==> src/rtl/dbg_chain_master_if.sv <==
// Command/response bundle between a host bridge (UART or bus) and dbg_chain_master.
// Valid/ready on both directions; the bridge is master, the chain engine is slave.
interface dbg_chain_master_if #(
    parameter int DATA_W = 32,
    parameter int LEN_W  = 6
);
    logic              cmd_valid;
    logic              cmd_ready;
    logic              cmd_mode;
    logic [LEN_W-1:0]  cmd_len;
    logic [DATA_W-1:0] cmd_data;
    logic              cmd_step;
    logic              rsp_valid;
    logic              rsp_ready;
    logic [DATA_W-1:0] rsp_data;

    modport master (
        output cmd_valid, cmd_mode, cmd_len, cmd_data, cmd_step, rsp_ready,
        input  cmd_ready, rsp_valid, rsp_data
    );

    modport slave (
        input  cmd_valid, cmd_mode, cmd_len, cmd_data, cmd_step, rsp_ready,
        output cmd_ready, rsp_valid, rsp_data
    );
endinterface

==> src/rtl/dbg_chain_master.sv <==
// Drives the sm_top debug shift chain from one command: shift L bits (2*L*CLK_DIV cycles), update, optional CPU step.
// One command in flight; the response is held until rsp_ready and new commands are refused until then.
module dbg_chain_master #(
    parameter int DATA_W  = 32,
    parameter int LEN_W   = 6,
    parameter int CLK_DIV = 2
) (
    input  logic              clkIn,
    input  logic              rst_n,
    dbg_chain_master_if.slave cmd_if,
    output logic              busy,
    output logic              mode,
    output logic              shift_dr,
    output logic              clk_dr,
    output logic              update_dr,
    output logic              clk_cpu,
    output logic              s_data_in,
    input  logic              s_data_out
);
    localparam int PRE_W = (CLK_DIV > 1) ? $clog2(CLK_DIV) : 1;
    localparam int IDX_W = (DATA_W > 1) ? $clog2(DATA_W) : 1;

    typedef enum logic [2:0] {
        S_IDLE,
        S_SHIFT,
        S_UPDATE,
        S_STEP,
        S_RESP
    } state_t;

    state_t            state_q, state_d;
    logic [PRE_W-1:0]  pre_q, pre_d;
    logic [IDX_W-1:0]  bit_q, bit_d;
    logic [IDX_W-1:0]  last_q, last_d;
    logic [DATA_W-1:0] dat_q, dat_d;
    logic [DATA_W-1:0] cap_q, cap_d;
    logic [DATA_W-1:0] rsp_data_q, rsp_data_d;
    logic              step_q, step_d;
    logic              cmd_ready_q, cmd_ready_d;
    logic              rsp_valid_q, rsp_valid_d;
    logic              busy_q, busy_d;
    logic              mode_q, mode_d;
    logic              shift_q, shift_d;
    logic              clk_dr_q, clk_dr_d;
    logic              update_q, update_d;
    logic              clk_cpu_q, clk_cpu_d;
    logic              sdin_q, sdin_d;

    logic              tick;
    logic              accept;
    logic [LEN_W:0]    len_ext;
    logic [IDX_W-1:0]  last_eff;

    assign tick    = (pre_q == PRE_W'(CLK_DIV - 1));
    assign accept  = (state_q == S_IDLE) && cmd_if.cmd_valid && cmd_ready_q;
    assign len_ext = {1'b0, cmd_if.cmd_len};

    // Length is kept as the index of the last bit; 0 or oversize means a full word.
    always_comb begin
        if (len_ext == '0 || len_ext > (LEN_W+1)'(DATA_W)) begin
            last_eff = IDX_W'(DATA_W - 1);
        end else begin
            last_eff = IDX_W'(len_ext - 1'b1);
        end
    end

    always_comb begin
        state_d     = state_q;
        pre_d       = tick ? '0 : pre_q + 1'b1;
        bit_d       = bit_q;
        last_d      = last_q;
        dat_d       = dat_q;
        cap_d       = cap_q;
        rsp_data_d  = rsp_data_q;
        step_d      = step_q;
        cmd_ready_d = cmd_ready_q;
        rsp_valid_d = rsp_valid_q;
        busy_d      = busy_q;
        mode_d      = mode_q;
        shift_d     = shift_q;
        clk_dr_d    = clk_dr_q;
        update_d    = update_q;
        clk_cpu_d   = clk_cpu_q;
        sdin_d      = sdin_q;

        case (state_q)
            S_IDLE: begin
                pre_d = '0;
                if (accept) begin
                    state_d     = S_SHIFT;
                    mode_d      = cmd_if.cmd_mode;
                    step_d      = cmd_if.cmd_step;
                    last_d      = last_eff;
                    bit_d       = '0;
                    cap_d       = '0;
                    sdin_d      = cmd_if.cmd_data[0];
                    dat_d       = cmd_if.cmd_data >> 1;
                    shift_d     = 1'b1;
                    clk_dr_d    = 1'b0;
                    busy_d      = 1'b1;
                    cmd_ready_d = 1'b0;
                end
            end

            // clk_dr_q doubles as the half-bit phase: low half ends in a capture, high half in a data advance.
            S_SHIFT: begin
                if (tick) begin
                    if (!clk_dr_q) begin
                        clk_dr_d     = 1'b1;
                        cap_d[bit_q] = s_data_out;
                    end else begin
                        clk_dr_d = 1'b0;
                        if (bit_q == last_q) begin
                            state_d  = S_UPDATE;
                            pre_d    = '0;
                            shift_d  = 1'b0;
                            sdin_d   = 1'b0;
                            update_d = 1'b1;
                        end else begin
                            sdin_d = dat_q[0];
                            dat_d  = dat_q >> 1;
                            bit_d  = bit_q + 1'b1;
                        end
                    end
                end
            end

            S_UPDATE: begin
                if (tick) begin
                    update_d = 1'b0;
                    pre_d    = '0;
                    if (step_q) begin
                        state_d   = S_STEP;
                        clk_cpu_d = 1'b1;
                    end else begin
                        state_d     = S_RESP;
                        rsp_valid_d = 1'b1;
                        rsp_data_d  = cap_q;
                    end
                end
            end

            // High phase then an equal low phase before the response, so the CPU clock is a full period.
            S_STEP: begin
                if (tick) begin
                    if (clk_cpu_q) begin
                        clk_cpu_d = 1'b0;
                    end else begin
                        state_d     = S_RESP;
                        pre_d       = '0;
                        rsp_valid_d = 1'b1;
                        rsp_data_d  = cap_q;
                    end
                end
            end

            S_RESP: begin
                pre_d = '0;
                if (cmd_if.rsp_ready) begin
                    state_d     = S_IDLE;
                    rsp_valid_d = 1'b0;
                    mode_d      = 1'b0;
                    busy_d      = 1'b0;
                    cmd_ready_d = 1'b1;
                end
            end

            default: begin
                state_d     = S_IDLE;
                pre_d       = '0;
                cmd_ready_d = 1'b1;
                rsp_valid_d = 1'b0;
                busy_d      = 1'b0;
                mode_d      = 1'b0;
                shift_d     = 1'b0;
                clk_dr_d    = 1'b0;
                update_d    = 1'b0;
                clk_cpu_d   = 1'b0;
                sdin_d      = 1'b0;
            end
        endcase
    end

    always_ff @(posedge clkIn or negedge rst_n) begin
        if (!rst_n) begin
            state_q     <= S_IDLE;
            pre_q       <= '0;
            bit_q       <= '0;
            last_q      <= '0;
            dat_q       <= '0;
            cap_q       <= '0;
            rsp_data_q  <= '0;
            step_q      <= 1'b0;
            cmd_ready_q <= 1'b1;
            rsp_valid_q <= 1'b0;
            busy_q      <= 1'b0;
            mode_q      <= 1'b0;
            shift_q     <= 1'b0;
            clk_dr_q    <= 1'b0;
            update_q    <= 1'b0;
            clk_cpu_q   <= 1'b0;
            sdin_q      <= 1'b0;
        end else begin
            state_q     <= state_d;
            pre_q       <= pre_d;
            bit_q       <= bit_d;
            last_q      <= last_d;
            dat_q       <= dat_d;
            cap_q       <= cap_d;
            rsp_data_q  <= rsp_data_d;
            step_q      <= step_d;
            cmd_ready_q <= cmd_ready_d;
            rsp_valid_q <= rsp_valid_d;
            busy_q      <= busy_d;
            mode_q      <= mode_d;
            shift_q     <= shift_d;
            clk_dr_q    <= clk_dr_d;
            update_q    <= update_d;
            clk_cpu_q   <= clk_cpu_d;
            sdin_q      <= sdin_d;
        end
    end

    assign cmd_if.cmd_ready = cmd_ready_q;
    assign cmd_if.rsp_valid = rsp_valid_q;
    assign cmd_if.rsp_data  = rsp_data_q;
    assign busy             = busy_q;
    assign mode             = mode_q;
    assign shift_dr         = shift_q;
    assign clk_dr           = clk_dr_q;
    assign update_dr        = update_q;
    assign clk_cpu          = clk_cpu_q;
    assign s_data_in        = sdin_q;
endmodule

==> src/flat_wrapper.sv <==
// flat-port wrapper written by rule: the top's interface ports become plain ports
module dbg_chain_master_flat 
#(
    parameter int DATA_W  = 32,
    parameter int LEN_W   = 6,
    parameter int CLK_DIV = 2
)
  (clkIn, rst_n, busy, mode, shift_dr, clk_dr, update_dr, clk_cpu, s_data_in, s_data_out, cmd_if_cmd_valid, cmd_if_cmd_mode, cmd_if_cmd_len, cmd_if_cmd_data, cmd_if_cmd_step, cmd_if_rsp_ready, cmd_if_cmd_ready, cmd_if_rsp_valid, cmd_if_rsp_data);
  dbg_chain_master_if #(.DATA_W(DATA_W), .LEN_W(LEN_W)) cmd_if_i ();
  input  logic clkIn;
  input  logic rst_n;
  output logic busy;
  output logic mode;
  output logic shift_dr;
  output logic clk_dr;
  output logic update_dr;
  output logic clk_cpu;
  output logic s_data_in;
  input  logic s_data_out;
  input wire logic [$bits(cmd_if_i.cmd_valid)-1:0] cmd_if_cmd_valid;
  input wire logic [$bits(cmd_if_i.cmd_mode)-1:0] cmd_if_cmd_mode;
  input wire logic [$bits(cmd_if_i.cmd_len)-1:0] cmd_if_cmd_len;
  input wire logic [$bits(cmd_if_i.cmd_data)-1:0] cmd_if_cmd_data;
  input wire logic [$bits(cmd_if_i.cmd_step)-1:0] cmd_if_cmd_step;
  input wire logic [$bits(cmd_if_i.rsp_ready)-1:0] cmd_if_rsp_ready;
  output wire logic [$bits(cmd_if_i.cmd_ready)-1:0] cmd_if_cmd_ready;
  output wire logic [$bits(cmd_if_i.rsp_valid)-1:0] cmd_if_rsp_valid;
  output wire logic [$bits(cmd_if_i.rsp_data)-1:0] cmd_if_rsp_data;
  assign cmd_if_i.cmd_valid = cmd_if_cmd_valid;
  assign cmd_if_i.cmd_mode = cmd_if_cmd_mode;
  assign cmd_if_i.cmd_len = cmd_if_cmd_len;
  assign cmd_if_i.cmd_data = cmd_if_cmd_data;
  assign cmd_if_i.cmd_step = cmd_if_cmd_step;
  assign cmd_if_i.rsp_ready = cmd_if_rsp_ready;
  assign cmd_if_cmd_ready = cmd_if_i.cmd_ready;
  assign cmd_if_rsp_valid = cmd_if_i.rsp_valid;
  assign cmd_if_rsp_data = cmd_if_i.rsp_data;
  dbg_chain_master #(.DATA_W(DATA_W), .LEN_W(LEN_W), .CLK_DIV(CLK_DIV)) u_core (.clkIn(clkIn), .rst_n(rst_n), .cmd_if(cmd_if_i), .busy(busy), .mode(mode), .shift_dr(shift_dr), .clk_dr(clk_dr), .update_dr(update_dr), .clk_cpu(clk_cpu), .s_data_in(s_data_in), .s_data_out(s_data_out));
endmodule
==> config.mk <==
export PLATFORM = asap7
export DESIGN_NAME = dbg_chain_master_flat
export DESIGN_NICKNAME = d
export VERILOG_FILES = /design/src/rtl/dbg_chain_master_if.sv /design/src/rtl/dbg_chain_master.sv /design/src/flat_wrapper.sv
export SDC_FILE = /design/constraint.sdc
export NUM_CORES = 1
export LEC_CHECK = 0
export BUFFER_PORTS_ARGS = -buffer_cell BUFx3_ASAP7_75t_R
export CORE_UTILIZATION = 35
export CORNER = BC
export CTS_BUF_LIST = BUFx8_ASAP7_75t_R
export CTS_CLUSTER_DIAMETER = 8
export DETAILED_ROUTE_END_ITERATION = 7
export GPL_TIMING_DRIVEN = 0
export PLACE_DENSITY = 0.64
export SLEW_MARGIN = 20
export SYNTH_ARGS = -nofsm -noshare
export SYNTH_HDL_FRONTEND = slang
export SYNTH_SLANG_ARGS = --single-unit
==> constraint.sdc <==
# times in ps, capacitances in fF
create_clock -name clkIn -period 204 [get_ports clkIn]
set_clock_uncertainty 10 [all_clocks]
set_input_delay 40.8 -clock clkIn [delete_from_list [all_inputs] [get_ports clkIn]]
set_output_delay 40.8 -clock clkIn [all_outputs]
set_load 0.5 [all_outputs]
# Word level (Yosys, flattened, before mapping)
# Cells that the tools add are included.
[classes]
addsub = 3
n_lt_le_gt_ge = 3
muxes = 74
n_reduce_logical = 25
bitwise = 5
n_eq_ne = 17
[op_table]
columns = ["cell", "n"]
rows = [
  ["32-bit two-way mux", 11],
  ["32-bit case mux with 2 select lines", 3],
  ["32-bit bitwise mux", 1],
  ["1-bit two-way mux", 32],
  ["3-bit two-way mux", 9],
  ["1-bit case mux with 3 select lines", 9],
  ["5-bit two-way mux", 5],
  ["5-bit AND reduction", 4],
  ["3-bit case mux with 5 select lines", 1],
  ["2-bit by 1-bit inequality test with 1-bit output (second input constant)", 7],
  ["4-bit AND reduction", 3],
  ["3-bit OR reduction", 4],
  ["2-bit inequality test (second input constant)", 5],
  ["5-bit case mux with 2 select lines", 1],
  ["8-bit AND reduction", 1],
  ["7-bit logical NOT", 1],
  ["3-bit by 2-bit == test with 1-bit output (second input constant)", 2],
  ["6-bit > comparator (second input constant)", 1],
  ["5-bit by 6-bit less-than comparator with 1-bit output (second input constant)", 1],
  ["3-bit AND reduction", 2],
  ["6-bit AND reduction", 1],
  ["5-bit by 1-bit adder with 5-bit output (second input constant)", 1],
  ["1-bit demux with 5-bit select", 1],
  ["5-bit == test", 1],
  ["13 further kinds", 20],
]
[totals]
wordCells = 144
input_bits = 45
reg_bits = 120
out_inout_bits = 41

# Logic depth before layout (Yosys ltp)
# Gate-level depths: netlist of run 1.
[depth]
word_depth = 8
depth_mapped = 8
mapped_depth_nobuf = 5

# Least setup slack after synthesis of run 1
# OpenSTA, ideal clock, no wires.
[synth_timing]
path_kind = "register -> register"
startpoint = "register u_core.bit_q[1]"
endpoint = "register u_core.bit_q[4]"
period_less_slack_ps = 221.9
stages_incl_launch_ff = 9
arrival_ps = 196.2
path_slack_ps = -17.9
path_buffers = 3
cell_sequence = "DFFASRHQNx1 BUFx4f XOR2x2 OR5x1 OA21x2 BUFx6f BUFx2 AND3x1 OAI22x1"
[synth_via]
elab_chain_cells = 5
word_cells_on_any_way = 8
[synth_lines]
columns = ["item", "line_no", "rtl"]
rows = [
  ["start, declared", "dbg_chain_master.sv:33", "logic [IDX_W-1:0] bit_q, bit_d;"],
  ["start signal, assigned", "dbg_chain_master.sv:206", "bit_q <= bit_d;"],
  ["5-bit by 1-bit adder with 5-bit output", "dbg_chain_master.sv:122", "bit_d = bit_q + 1'b1;"],
  ["5-bit two-way mux", "dbg_chain_master.sv:113", "if (bit_q == last_q) begin"],
  ["5-bit two-way mux", "dbg_chain_master.sv:108", "if (!clk_dr_q) begin"],
  ["5-bit two-way mux", "dbg_chain_master.sv:107", "if (tick) begin"],
  ["5-bit case mux with 2 select lines", "dbg_chain_master.sv:86", "case (state_q)"],
]
# Several ways; a longest one is shown, not always the timed one. The select of a mux whose other input is x is not followed.
# A chain may end at the register's enable or synchronous reset.

# Final worst setup path of run 1
[layout_timing]
startpoint = "register u_core.bit_q[4]"
endpoint = "register u_core.dat_q[11]"
[layout_via]
elab_chain_cells = 3
[layout_lines]
columns = ["item", "line_no", "rtl"]
rows = [
  ["5-bit == test", "dbg_chain_master.sv:113", ""],
  ["2-bit inequality test (no line)", "--", ""],
  ["5-bit AND reduction (no line)", "--", ""],
  ["end signal, assigned", "dbg_chain_master.sv:208", "dat_q <= dat_d;"],
  ["end, declared", "dbg_chain_master.sv:35", "logic [DATA_W-1:0] dat_q, dat_d;"],
]
# Every way passes these cells.

==> results.md, run 1 <==
* Max-Slew Margin vs Limit at a little under three quarters
* Peak Freq at 4608 MHz
* Worst vdd rail ir drop at 14.77 mV
* Shortest period the worst path allows at 217.0 ps
* Yosys cell types at 27
* Slack of the critical path at -13.02 ps
* Clock network fraction of total power at 14.5%
* Internal power consumption at 3.531 mW
* Pin count of the biggest net entering global routing at 45
* Number of buffer cells added on primary ports at 85
* Clock buffers created by TritonCTS at 17
* Clock tree from TritonCTS: built
* Post-synthesis adder-cell area fraction at 0%
* Fraction of the yosys area taken by sequential cells at approximately half
* Data required, critical path at 227 ps
* Root Driver: BUFx8_ASAP7_75t_R
* Yosys warns at 1
* Total inserted antenna cells at 0
* Placement row count at 60
* Critical path arrival at 240 ps
* Total congestion overflow after global routing at 0
* Initial Util at 35.38%
* Share of synthesized cell area in and, or, nand and nor gates at 20.46%
* XOR/XNOR Fraction of Synth Area at about 1.2%
* Number of inserted filler cells in the final layout at 1371
* Total global-route track usage at 7.483%
* Non-Filler Cell Area, Final at 119.9 µm²
* Tightest Pin Transition at between 90 and 100 ps
* Initial DRC count at between 100 and 150
* Combinational family with the most area after synthesis: compound AO/OA/AOI/OAI gates
* Number of design rule violations left after detail routing at 0
* Number of nets at the end of the flow at 953
* Level count of the clock H-tree at 4
* Clock insertion delay at the later pin of the skew report at around 48 ps
* Combinational share of power at 56.6%
* Sum of internal, switching and leakage power at 5.864 mW
* Number of buffers on the longest clock path at 2
* M3 wire length at between 1000 and 1500 µm
* Detailed Place HPWL at about 1400 µm
* Wire length of the first global-routing pass at around 3300 µm
* Pwr/cell area at between 40000 and 50000 nW/µm²
* Overall die height at 18.31 µm
* Reg clk slew, reported paths at 12 ps
* M4 Wirelength at 157 µm
* Crit path max fanout at 10
* Synthesized-area fraction occupied by ao, oa, aoi and oai cells at 22.74%
* Result of the run: finished, violations left
* Final setup violating endpoints at 92
* Layout cell share with drive strength beyond 1 at 31.60%
* Routed M2 length at just over 800 µm
* Wire length per cell at 1.979 µm
* Timing startpoint of the critical path: u_core.bit_q[4]
* Vias per inst at 6.685
* Standard cell core area at 263.3 µm²
* Final weighted congestion in routability-driven placement at 0.5438
* Violations in the final reports: negative setup slack
* Worst Setup Path Type: flip-flop to flip-flop
* Class of the tightest hold or removal check: input pin to async pin
* Area Overhead vs Synth at 28.74%
* Drt pass-1 iters at 4
* Area post-placement at 110.3 µm²
* Mean instance size in the synthesized netlist at 0.1431 µm²
* Reg-to-reg critical path startpoint: u_core.bit_q[4]
* Startpoint kind of the worst setup timing path: flip-flop
* Setup repair after global routing missed its margin: yes
* Total Wirelength at 2060 µm
* CP Capture Type: flip-flop
* Fin. max-slew vios at 0
* Die ar. at 335.4 µm²
* Via count of the first global-routing pass at 6351
* Gate count after technology mapping at 651
* Seq pwr share at 28.9%
* Horizontal die dimension at 18.31 µm
* Max-cap violation count at 0
* Final Cycle Share at 106.4%
* Leak pwr at 65.49 nW
* Final hold violations at 0
* Synthesized cell area at 93.15 µm²
* Top-level I/O count at 86
* Sw Ratio at 39.77%
* Number of vias after detailed routing at 6959
* Switching component of the power at 2.332 mW
* Post-synthesis sequential element count at 119
* Number of antenna-violating nets in the routed design at 0
* TritonCTS sink count at about 120
==> cells in the mapped netlist <==
cell / number / share of area [%]
BUFx4f_ASAP7_75t_R: 2 / 0.25
NAND2x2_ASAP7_75t_R: 1 / 0.16
AND3x1_ASAP7_75t_R: 12 / 1.1
DFFASRHQNx1_ASAP7_75t_R: 119 / 48
AND4x1_ASAP7_75t_R: 39 / 4.3
OR5x1_ASAP7_75t_R: 1 / 0.13
AO32x1_ASAP7_75t_R: 2 / 0.25
NOR2x1_ASAP7_75t_R: 7 / 0.66
OR3x1_ASAP7_75t_R: 49 / 4.6
INVx1_ASAP7_75t_R: 62 / 2.9
OR4x1_ASAP7_75t_R: 3 / 0.33
BUFx3_ASAP7_75t_R: 3 / 0.28
NAND3x1_ASAP7_75t_R: 1 / 0.17
OR2x2_ASAP7_75t_R: 4 / 0.38
AO21x1_ASAP7_75t_R: 78 / 7.3
TIEHIx1_ASAP7_75t_R: 1 / 0.047
OAI22x1_ASAP7_75t_R: 4 / 0.63
OA211x2_ASAP7_75t_R: 6 / 0.75
BUFx6f_ASAP7_75t_R: 4 / 0.63
XOR2x2_ASAP7_75t_R: 7 / 1.2
NAND2x1_ASAP7_75t_R: 73 / 6.9
AOI21x1_ASAP7_75t_R: 58 / 7.3
AND2x2_ASAP7_75t_R: 19 / 1.8
AO22x1_ASAP7_75t_R: 2 / 0.28
BUFx2_ASAP7_75t_R: 39 / 3.1
OAI21x1_ASAP7_75t_R: 14 / 1.8
OA21x2_ASAP7_75t_R: 41 / 4.5
==> what timing repair did <==
| item | 4_1_cts | 5_1_grt |
|---|---|---|
| endpoints found under the setup margin | 106 | 104 |
| gates cloned | 8 | 4 |
| hold buffers | 3 | 0 |
| hold endpoints to repair | 37 | 0 |
| gates resized for setup | 46 | 27 |
| setup buffers | 17 | 4 |
| pin swaps | 7 | 10 |
==> final timing paths <==
| kind | endpoint | slack (ps) | depth (start not counted) |
|---|---|---|---|
| worst max register to register | u_core.dat_q[11] | -13 | 7 |
| worst max-delay path | u_core.dat_q[11] | -13 | 7 |
| worst min register to register | u_core.dat_q[29] | 29 | 1 |
| max in group asynchronous | u_core.clk_dr | 85 | 4 |
| min in group clkIn | u_core.dat_q[30] | 5 | 3 |
| worst min-delay path | u_core.cmd_if.rsp_data[21] | 3 | 2 |
==> flip-flops by register name, summed over array words and instances, names as in the netlist <==
name / cells
u_core.cap_q: 32
u_core.cmd_if.rsp_data: 32
u_core.dat_q: 31
u_core.bit_q: 5
u_core.last_q: 5
u_core.state_q: 3
u_core.busy: 1
u_core.clk_cpu: 1
u_core.clk_dr: 1
u_core.cmd_if.cmd_ready: 1
u_core.cmd_if.rsp_valid: 1
u_core.mode: 1
u_core.pre_q: 1
u_core.s_data_in: 1
u_core.shift_dr: 1
u_core.step_q: 1
u_core.update_dr: 1
==> power groups by stage <==
stage	Sequential (mW)	Clock, mW	Combinational (mW)
2_1_floorplan	1.68	0	2.44
3_3_place_gp	1.71	0	2.96
3_5_place_dp	1.71	0	2.99
4_1_cts	1.70	0.856	3.22
5_1_grt	1.72	0.888	3.47
6_report	1.70	0.849	3.32
==> cell type report <==
class / count / area [µm²] / area share, %
sequential: 119 / 45.11 / 37.62
multi-input combinational: 424 / 42.68 / 35.59
timing repair buffer: 120 / 11.50 / 9.593
tie: 119 / 5.205 / 4.340
buffer: 45 / 4.797 / 4.000
tap: 120 / 3.499 / 2.918
clock buffer: 17 / 2.974 / 2.480
inverter: 62 / 2.741 / 2.286
clock inverter: 15 / 1.414 / 1.179
==> worst max-delay path: stages (launching register included) <==
cell and delay, ps:
DFFASRHQNx1_ASAP7_75t_R 49, XOR2x2_ASAP7_75t_R 22, OR5x1_ASAP7_75t_R 38, OA21x2_ASAP7_75t_R 23, BUFx6f_ASAP7_75t_R 16, BUFx6f_ASAP7_75t_R 17, AND4x1_ASAP7_75t_R 15, AOI21x1_ASAP7_75t_R 10
==> kinds of logic after synthesis <==
kind of cell,Yosys count
flip-flops,119
XOR/XNOR,7
other,1
buffers and inverters,110
AO/OA/AOI/OAI,205
AND/OR/NAND/NOR,209
==> layout by cell type (no fill, tap or decap), types with 11 or more instances in the layout <==
master | synthesis | final
BUFx2_ASAP7_75t_R | 39 | 22
AO21x1_ASAP7_75t_R | 78 | 77
BUFx8_ASAP7_75t_R | 0 | 17
OA21x2_ASAP7_75t_R | 41 | 41
BUFx6f_ASAP7_75t_R | 4 | 26
NAND2x1_ASAP7_75t_R | 73 | 69
INVx1_ASAP7_75t_R | 62 | 60
DFFASRHQNx1_ASAP7_75t_R | 119 | 119
TIEHIx1_ASAP7_75t_R | 1 | 119
AOI21x1_ASAP7_75t_R | 58 | 58
AND2x2_ASAP7_75t_R | 19 | 12
OR3x1_ASAP7_75t_R | 49 | 48
BUFx3_ASAP7_75t_R | 3 | 113
OAI21x1_ASAP7_75t_R | 14 | 14
AND4x1_ASAP7_75t_R | 39 | 38
AND3x1_ASAP7_75t_R | 12 | 11
==> layer usage <==
metal	vias up	part of all wire [%]	global-route usage (%)
M7	-	0	0
M6	0	0	0
M5	0	2.2	1.780
M4	55	7.6	2.194
M3	373	50	14.69
M2	3910	40	18.10
M1	2621	-	-
==> metrics by stage <==
| step | utilization [%] | setup WS [ps] | setup TNS [ps] | instances | hold WS [ps] |
|---|---|---|---|---|---|
| 2_1_floorplan | - | -11.33 | -435.0 | 769 | 5.008 |
| 3_3_place_gp | 41.65 | -29.42 | -1753 | 974 | 28.11 |
| 3_5_place_dp | 41.89 | -29.18 | -1733 | 976 | 28.63 |
| 4_1_cts | 45.08 | -14.13 | -522.3 | 1036 | 2.726 |
| 5_1_grt | 45.54 | -17.89 | -1014 | 1041 | 2.181 |
| 6_report | 45.54 | -13.02 | -616.8 | 1041 | 3.150 |
Note: power is estimated with default switching activity, not from simulation.
==> inputs of run 2 (changes only) <==
- CORE_MARGIN: not set -> 1.2
==> results.md, run 2 (same netlist as run 1, synthesis figures left out) <==
* Number of buffer cells added on primary ports at 85 (unchanged)
* Number of buffers on the longest clock path at 2 (unchanged)
* Wire length per cell at 2.030 µm (+2.6%)
* Critical path's largest stage delay at 47 ps (about the same)
* Cell seen most often among critical-path stages: BUFx6f_ASAP7_75t_R
* Clock insertion delay at the later pin of the skew report at 48 ps (about the same)
* Setup repair after global routing missed its margin: yes
* Master of the slowest instance on the critical path: DFFASRHQNx1_ASAP7_75t_R
* Final setup violating endpoints at 88 (-4.3%)
* Drt pass-1 iters at 4 (unchanged)
* Shortest period the worst path allows at 214.7 ps (-2.369 ps)
* Delay-heaviest family, CP: simple AND/OR/NAND/NOR gates
* Finished Layout Cells at 1047 (+0.58%)
* Worst hold margin at 3.966 ps (+0.8158 ps)
* Horizontal die dimension at 18.71 µm (+2.2%)
* Clock buffers created by TritonCTS at 17 (unchanged)
* Worst Setup Path Type: flip-flop to flip-flop
* Crit path max fanout at 10 (unchanged)
* Placement row count at 59 (-1.7%)
* Post-placement setup slack at -29.17 ps (+0.01460 ps)
* Pwr/cell area at 48470 nW/µm² (-0.88%)
* TritonCTS sink count at 119 (unchanged)
* Highest-count cells in the layout ignoring fill and taps: 121 x BUFx3_ASAP7_75t_R, 119 x DFFASRHQNx1_ASAP7_75t_R, 119 x TIEHIx1_ASAP7_75t_R
* Detailed Place HPWL at 1457 µm (+1.1%)
* Number of inserted filler cells in the final layout at 1360 (-0.80%)
* Level count of the clock H-tree at 4 (unchanged)
* WP buf/inv at 2 (unchanged)
* Vias per inst at 6.736 (+0.77%)
* Number of antenna-violating nets in the routed design at 0 (unchanged)
* Non-Filler Cell Area, Final at 121.7 µm² (+1.5%)
* Initial Util at 35.98% (+0.60 points)
* Layout cell share with drive strength beyond 1 at 34.34% (+2.7 points)
* Max-cap violation count at 0 (unchanged)
* Logic depth of the worst register-to-register path at 7 (unchanged)
* Die ar. at 350.2 µm² (+4.4%)
* Data required, critical path at 228 ps (about the same)
* Number of stages on the worst hold path at 3
* Final Cycle Share at 105.2% (-1.2 points)
* Area Overhead vs Synth at 30.66%
* Total inserted antenna cells at 0 (unchanged)
* Max-Slew Margin vs Limit at 78.86% (+7.6 points)
* Via count of the first global-routing pass at 6161 (-3.0%)
* Root Driver: BUFx8_ASAP7_75t_R
* Pin count of the biggest net entering global routing at 44 (-2.2%)
* Number of design rule violations left after detail routing at 0 (unchanged)
* Clock tree from TritonCTS: built
* Number of logic stages on the critical path including buffering at 7 (unchanged)
* Number of nets at the end of the flow at 961 (+0.84%)
* Worst vdd rail ir drop at 13.67 mV (-7.4%)
* Reg clk slew, reported paths at 12 ps (about the same)
* Area post-placement at 110.6 µm² (+0.24%)
* Total congestion overflow after global routing at 0 (unchanged)
* Tightest Pin Transition at 67.66 ps (-24.26 ps)
* Standard cell core area at 258.9 µm² (-1.7%)
* Violations in the final reports: negative setup slack
* CP Capture Type: flip-flop
* Slack of the critical path at -10.65 ps (+2.369 ps)
* Wire length of the first global-routing pass at 3223 µm (-0.86%)
* Fin. max-slew vios at 0 (unchanged)
* Most common library cell in the layout ignoring fill and taps: BUFx3_ASAP7_75t_R
* Critical path arrival at 238 ps (-2 ps)
* Initial DRC count at 160 (+19%)
* Class of the tightest hold or removal check: input pin to flip-flop
* Result of the run: finished, violations left
* Number of vias after detailed routing at 7053 (+1.4%)
* Startpoint kind of the worst setup timing path: flip-flop
* Total Wirelength at 2125 µm (+3.2%)
* Total global-route track usage at 7.188% (-0.30 points)
* Number of placed cells counting well taps at 975 (-0.10%)
* Final weighted congestion in routability-driven placement at 0.5319 (-2.2%)
* Overall die height at 18.71 µm (+2.2%)
* Top-level I/O count at 86 (unchanged)
* Peak Freq at 4659 MHz (+1.1%)
* Final hold violations at 0 (unchanged)
* M4 Wirelength at 205 µm (+31%)
* M3 wire length at 1021 µm (-0.29%)
* Routed M2 length at 836 µm (+0.60%)
* Share of the core filled with cells at 47.01% (+1.5 points)
* List of cells traversed by the critical path: XOR2x2 > OR5x1 > OA21x2 > BUFx6f > BUFx6f > AND4x1 > AOI21x1
* Leak pwr at 68.00 nW (+3.8%)
run 2: routing by layer:
metal  global-route usage (%)  vias to the layer above  share of wire [%]
M7                          0                        -                  0
M5                      2.007                        0                2.9
M3                      13.70                      423                 48
M6                          0                        0                  0
M4                      2.232                       57                9.6
M1                          -                     2636                  -
M2                      17.44                     3937                 39
run 2: worst paths after layout:
check	from	end	slack [ps]
setup reg to reg	u_core.bit_q[4]	u_core.dat_q[28]	-11
max in group asynchronous	rst_n	u_core.cmd_if.cmd_ready	105
setup / recovery	u_core.bit_q[4]	u_core.dat_q[28]	-11
hold / removal	cmd_if_cmd_data[31]	u_core.dat_q[30]	4
min in group asynchronous	rst_n	u_core.cmd_if.rsp_data[22]	5
hold reg to reg	u_core.dat_q[26]	u_core.dat_q[26]	29
run 2: worst min-delay path: cells and delay by family:
kind	cells	cell delay, ps
compound gates	1	12
simple gates	1	11
buf+inv	1	10
run 2: cell type report:
| cell class | count | area (µm²) | share of cell area [%] |
|---|---|---|---|
| multi-input cells | 424 | 43.84 | 36.02 |
| clock buffers | 17 | 2.974 | 2.444 |
| tie cells | 119 | 5.205 | 4.276 |
| repair buffers | 128 | 12.17 | 10.00 |
| plain buffers | 45 | 4.928 | 4.049 |
| inverters | 62 | 2.785 | 2.288 |
| clock inverters | 15 | 1.254 | 1.030 |
| flip-flops and latches | 119 | 45.11 | 37.06 |
| well taps | 118 | 3.441 | 2.827 |
run 2: per-stage QoR:
step / power [mW] / setup TNS [ps]
2_1_floorplan: 4.124 / -435.0
3_3_place_gp: 4.684 / -1732
3_5_place_dp: 4.708 / -1760
4_1_cts: 5.731 / -374.2
5_1_grt: 6.110 / -929.5
6_report: 5.899 / -515.1
run 2: what timing repair did:
action | CTS | global route
endpoints found under the hold margin | 43 | 0
setup endpoints to repair | 104 | 101
cloned | 6 | 7
hold buffers | 3 | 0
pin swaps | 5 | 11
setup buffers | 16 | 11
gates resized for setup | 38 | 52
run 2: where the power goes:
part / leakage, nW / switching [mW] / total [mW] / internal (mW)
combinational: 50.9 / 1.68 / 3.35 / 1.68
sequential: 13.6 / 0.282 / 1.72 / 1.44
clock: 3.50 / 0.409 / 0.825 / 0.417
total: 68.0 / 2.37 / 5.90 / 3.53
==> inputs of run 3 (changes only) <==
- HOLD_SLACK_MARGIN: not set -> 12.0
==> results.md, run 3 (same netlist as run 1, synthesis figures left out) <==
* Final weighted congestion in routability-driven placement at 0.5319 (unchanged)
* Crit path max fanout at 10 (unchanged)
* CP Capture Type: flip-flop
* Final hold violations at 0 (unchanged)
* Startpoint kind of the worst setup timing path: flip-flop
* Setup slack of the most critical reg-to-reg path at -11 ps (about the same)
* Wire length per cell at 2.012 µm (-0.85%)
* Clock buffers created by TritonCTS at 17 (unchanged)
* Final Cycle Share at 105.3% (about the same)
* Most common library cell in the layout ignoring fill and taps: BUFx3_ASAP7_75t_R
* Reg clk slew, reported paths at 12 ps (about the same)
* Critical path arrival at 238 ps (about the same)
* Number of design rule violations left after detail routing at 0 (unchanged)
* Number of antenna-violating nets in the routed design at 0 (unchanged)
* TritonCTS sink count at 119 (unchanged)
* Initial DRC count at 144 (-10%)
* Reg-to-reg critical path startpoint: u_core.bit_q[2]
* Number of buffers on the longest clock path at 2 (unchanged)
* Number of nets at the end of the flow at 970 (+0.94%)
* Logic depth of the worst register-to-register path at 7 (unchanged)
* M4 Wirelength at 200 µm (-2.4%)
* Via count of the first global-routing pass at 6187 (+0.42%)
* Pin count of the biggest net entering global routing at 44 (unchanged)
* Root Driver: BUFx8_ASAP7_75t_R
* Final setup violating endpoints at 87 (-1.1%)
* Horizontal die dimension at 18.71 µm (unchanged)
* Hold Path End: u_core.last_q[2]
* Level count of the clock H-tree at 4 (unchanged)
* Setup repair after global routing missed its margin: yes
* Reg area at 45.11 µm² (unchanged)
* M3 wire length at 1021 µm (unchanged)
* Multi-input gate area in the final layout at 43.84 µm² (unchanged)
* Max-cap violation count at 0 (unchanged)
* Total global-route track usage at 7.192% (about the same)
* Fin. max-slew vios at 0 (unchanged)
* Peak Freq at 4656 MHz (about the same)
* Sum of internal, switching and leakage power at 5.900 mW (about the same)
* Max-Slew Margin vs Limit at 80.46% (+1.6 points)
* Worst min-delay path startpoint: cmd_if_cmd_len[2]
* Clock insertion delay at the later pin of the skew report at 49 ps (about the same)
* Highest-count cells in the layout ignoring fill and taps: 121 x BUFx3_ASAP7_75t_R, 119 x DFFASRHQNx1_ASAP7_75t_R, 119 x TIEHIx1_ASAP7_75t_R
* Die ar. at 350.2 µm² (unchanged)
* Class of the tightest hold or removal check: input pin to flip-flop
* Worst Setup Path Type: flip-flop to flip-flop
* Routed M2 length at 842 µm (+0.72%)
* Leak pwr at 68.39 nW (+0.58%)
* Number of inserted filler cells in the final layout at 1363 (+0.22%)
* Wire length of the first global-routing pass at 3227 µm (+0.12%)
* Standard cell core area at 258.9 µm² (unchanged)
* Number of vias after detailed routing at 7000 (-0.75%)
* Data required, critical path at 228 ps (about the same)
* Tightest Pin Transition at 62.54 ps (-5.118 ps)
* Result of the run: finished, violations left
* Total inserted antenna cells at 0 (unchanged)
* Slack of the critical path at -10.75 ps (-0.1035 ps)
* R2r endpoint: u_core.dat_q[28]
* Overall die height at 18.71 µm (unchanged)
* Clock tree from TritonCTS: built
* Worst vdd rail ir drop at 13.69 mV (about the same)
* Post-placement setup slack at -29.17 ps (unchanged)
* Total congestion overflow after global routing at 0 (unchanged)
* Initial Util at 35.98% (unchanged)
* Layout cell share with drive strength beyond 1 at 34.97% (+0.63 points)
* Number of buffer cells added on primary ports at 85 (unchanged)
* Detailed Place HPWL at 1457 µm (unchanged)
* Placement row count at 59 (unchanged)
* Area Overhead vs Synth at 31.37%
* Violations in the final reports: negative setup slack
* Vias per inst at 6.629 (-1.6%)
* Shortest period the worst path allows at 214.8 ps (+0.1035 ps)
* Pwr/cell area at 48210 nW/µm² (-0.53%)
* Drt pass-1 iters at 4 (unchanged)
* Total Wirelength at 2125 µm (unchanged)
* Number of stages on the worst hold path at 4 (+1)
* Top-level I/O count at 86 (unchanged)
-- run 3: changes by cell type in the layout (fill, tap and decap cells not counted), sizes merged --
| cell | before | now |
|---|---|---|
| BUF | 190 | 199 |
-- run 3: cell type report --
type                       count  share of cell area (%)
tie                          119                   4.254
inverter                      62                   2.276
tap                          118                   2.812
clock inverter                15                   1.025
multi-input combinational    424                   35.83
sequential                   119                   36.86
timing repair buffer         137                   10.48
clock buffer                  17                   2.431
buffer                        45                   4.027
-- run 3: worst max-delay path, cell delays in order (launching register included) --
cell                     delay (ps)
DFFASRHQNx1_ASAP7_75t_R          47
XOR2x2_ASAP7_75t_R               24
OR5x1_ASAP7_75t_R                36
OA21x2_ASAP7_75t_R               22
BUFx6f_ASAP7_75t_R               17
BUFx6f_ASAP7_75t_R               17
AND4x1_ASAP7_75t_R               15
AOI21x1_ASAP7_75t_R               9
-- run 3: power by group --
| part | switching (mW) | total [mW] | internal (mW) |
|---|---|---|---|
| Combinational | 1.68 | 3.36 | 1.68 |
| Sequential | 0.282 | 1.72 | 1.44 |
| Clock | 0.407 | 0.823 | 0.416 |
| Total | 2.37 | 5.90 | 3.53 |
-- run 3: metrics by stage --
stage	cell area (µm²)	hold WS [ps]	setup TNS [ps]	instances	utilization [%]
after floorplan	98.74	5.008	-435.0	769	-
after CTS	118.8	13.28	-374.2	1041	45.88
after global routing	122.4	12.73	-929.5	1056	47.26
final	122.4	15.48	-520.2	1056	47.26
after global placement	109.6	28.13	-1732	972	42.33
after detailed placement	110.6	28.48	-1760	975	42.71
-- run 3: worst max path at each step --
stage,start,endpoint,cells past startpoint,slack [ps]
2_1_floorplan,u_core.bit_q[1],u_core.dat_q[0],8,-11
3_3_place_gp,u_core.bit_q[2],u_core.dat_q[12],8,-29
3_5_place_dp,u_core.bit_q[1],u_core.dat_q[7],8,-29
4_1_cts,u_core.bit_q[1],u_core.dat_q[7],8,-12
5_1_grt,u_core.bit_q[4],u_core.dat_q[15],7,-17
6_report,u_core.bit_q[2],u_core.dat_q[28],7,-11
-- run 3: what timing repair did --
item / 4_1_cts / 5_1_grt
endpoints found under the hold margin: 49 / 0
pin swaps: 5 / 11
gates resized for setup: 38 / 52
hold buffers: 12 / 0
cloned: 6 / 7
setup buffers: 16 / 11
endpoints found under the setup margin: 104 / 101
-- run 3: per-layer routing --
metal	vias to the layer above	part of all wire, %	track usage [%]
M7	-	0	0
M6	0	0	0
M5	0	2.9	2.007
M4	60	9.4	2.232
M3	386	48	13.70
M2	3900	40	17.46
M1	2654	-	-
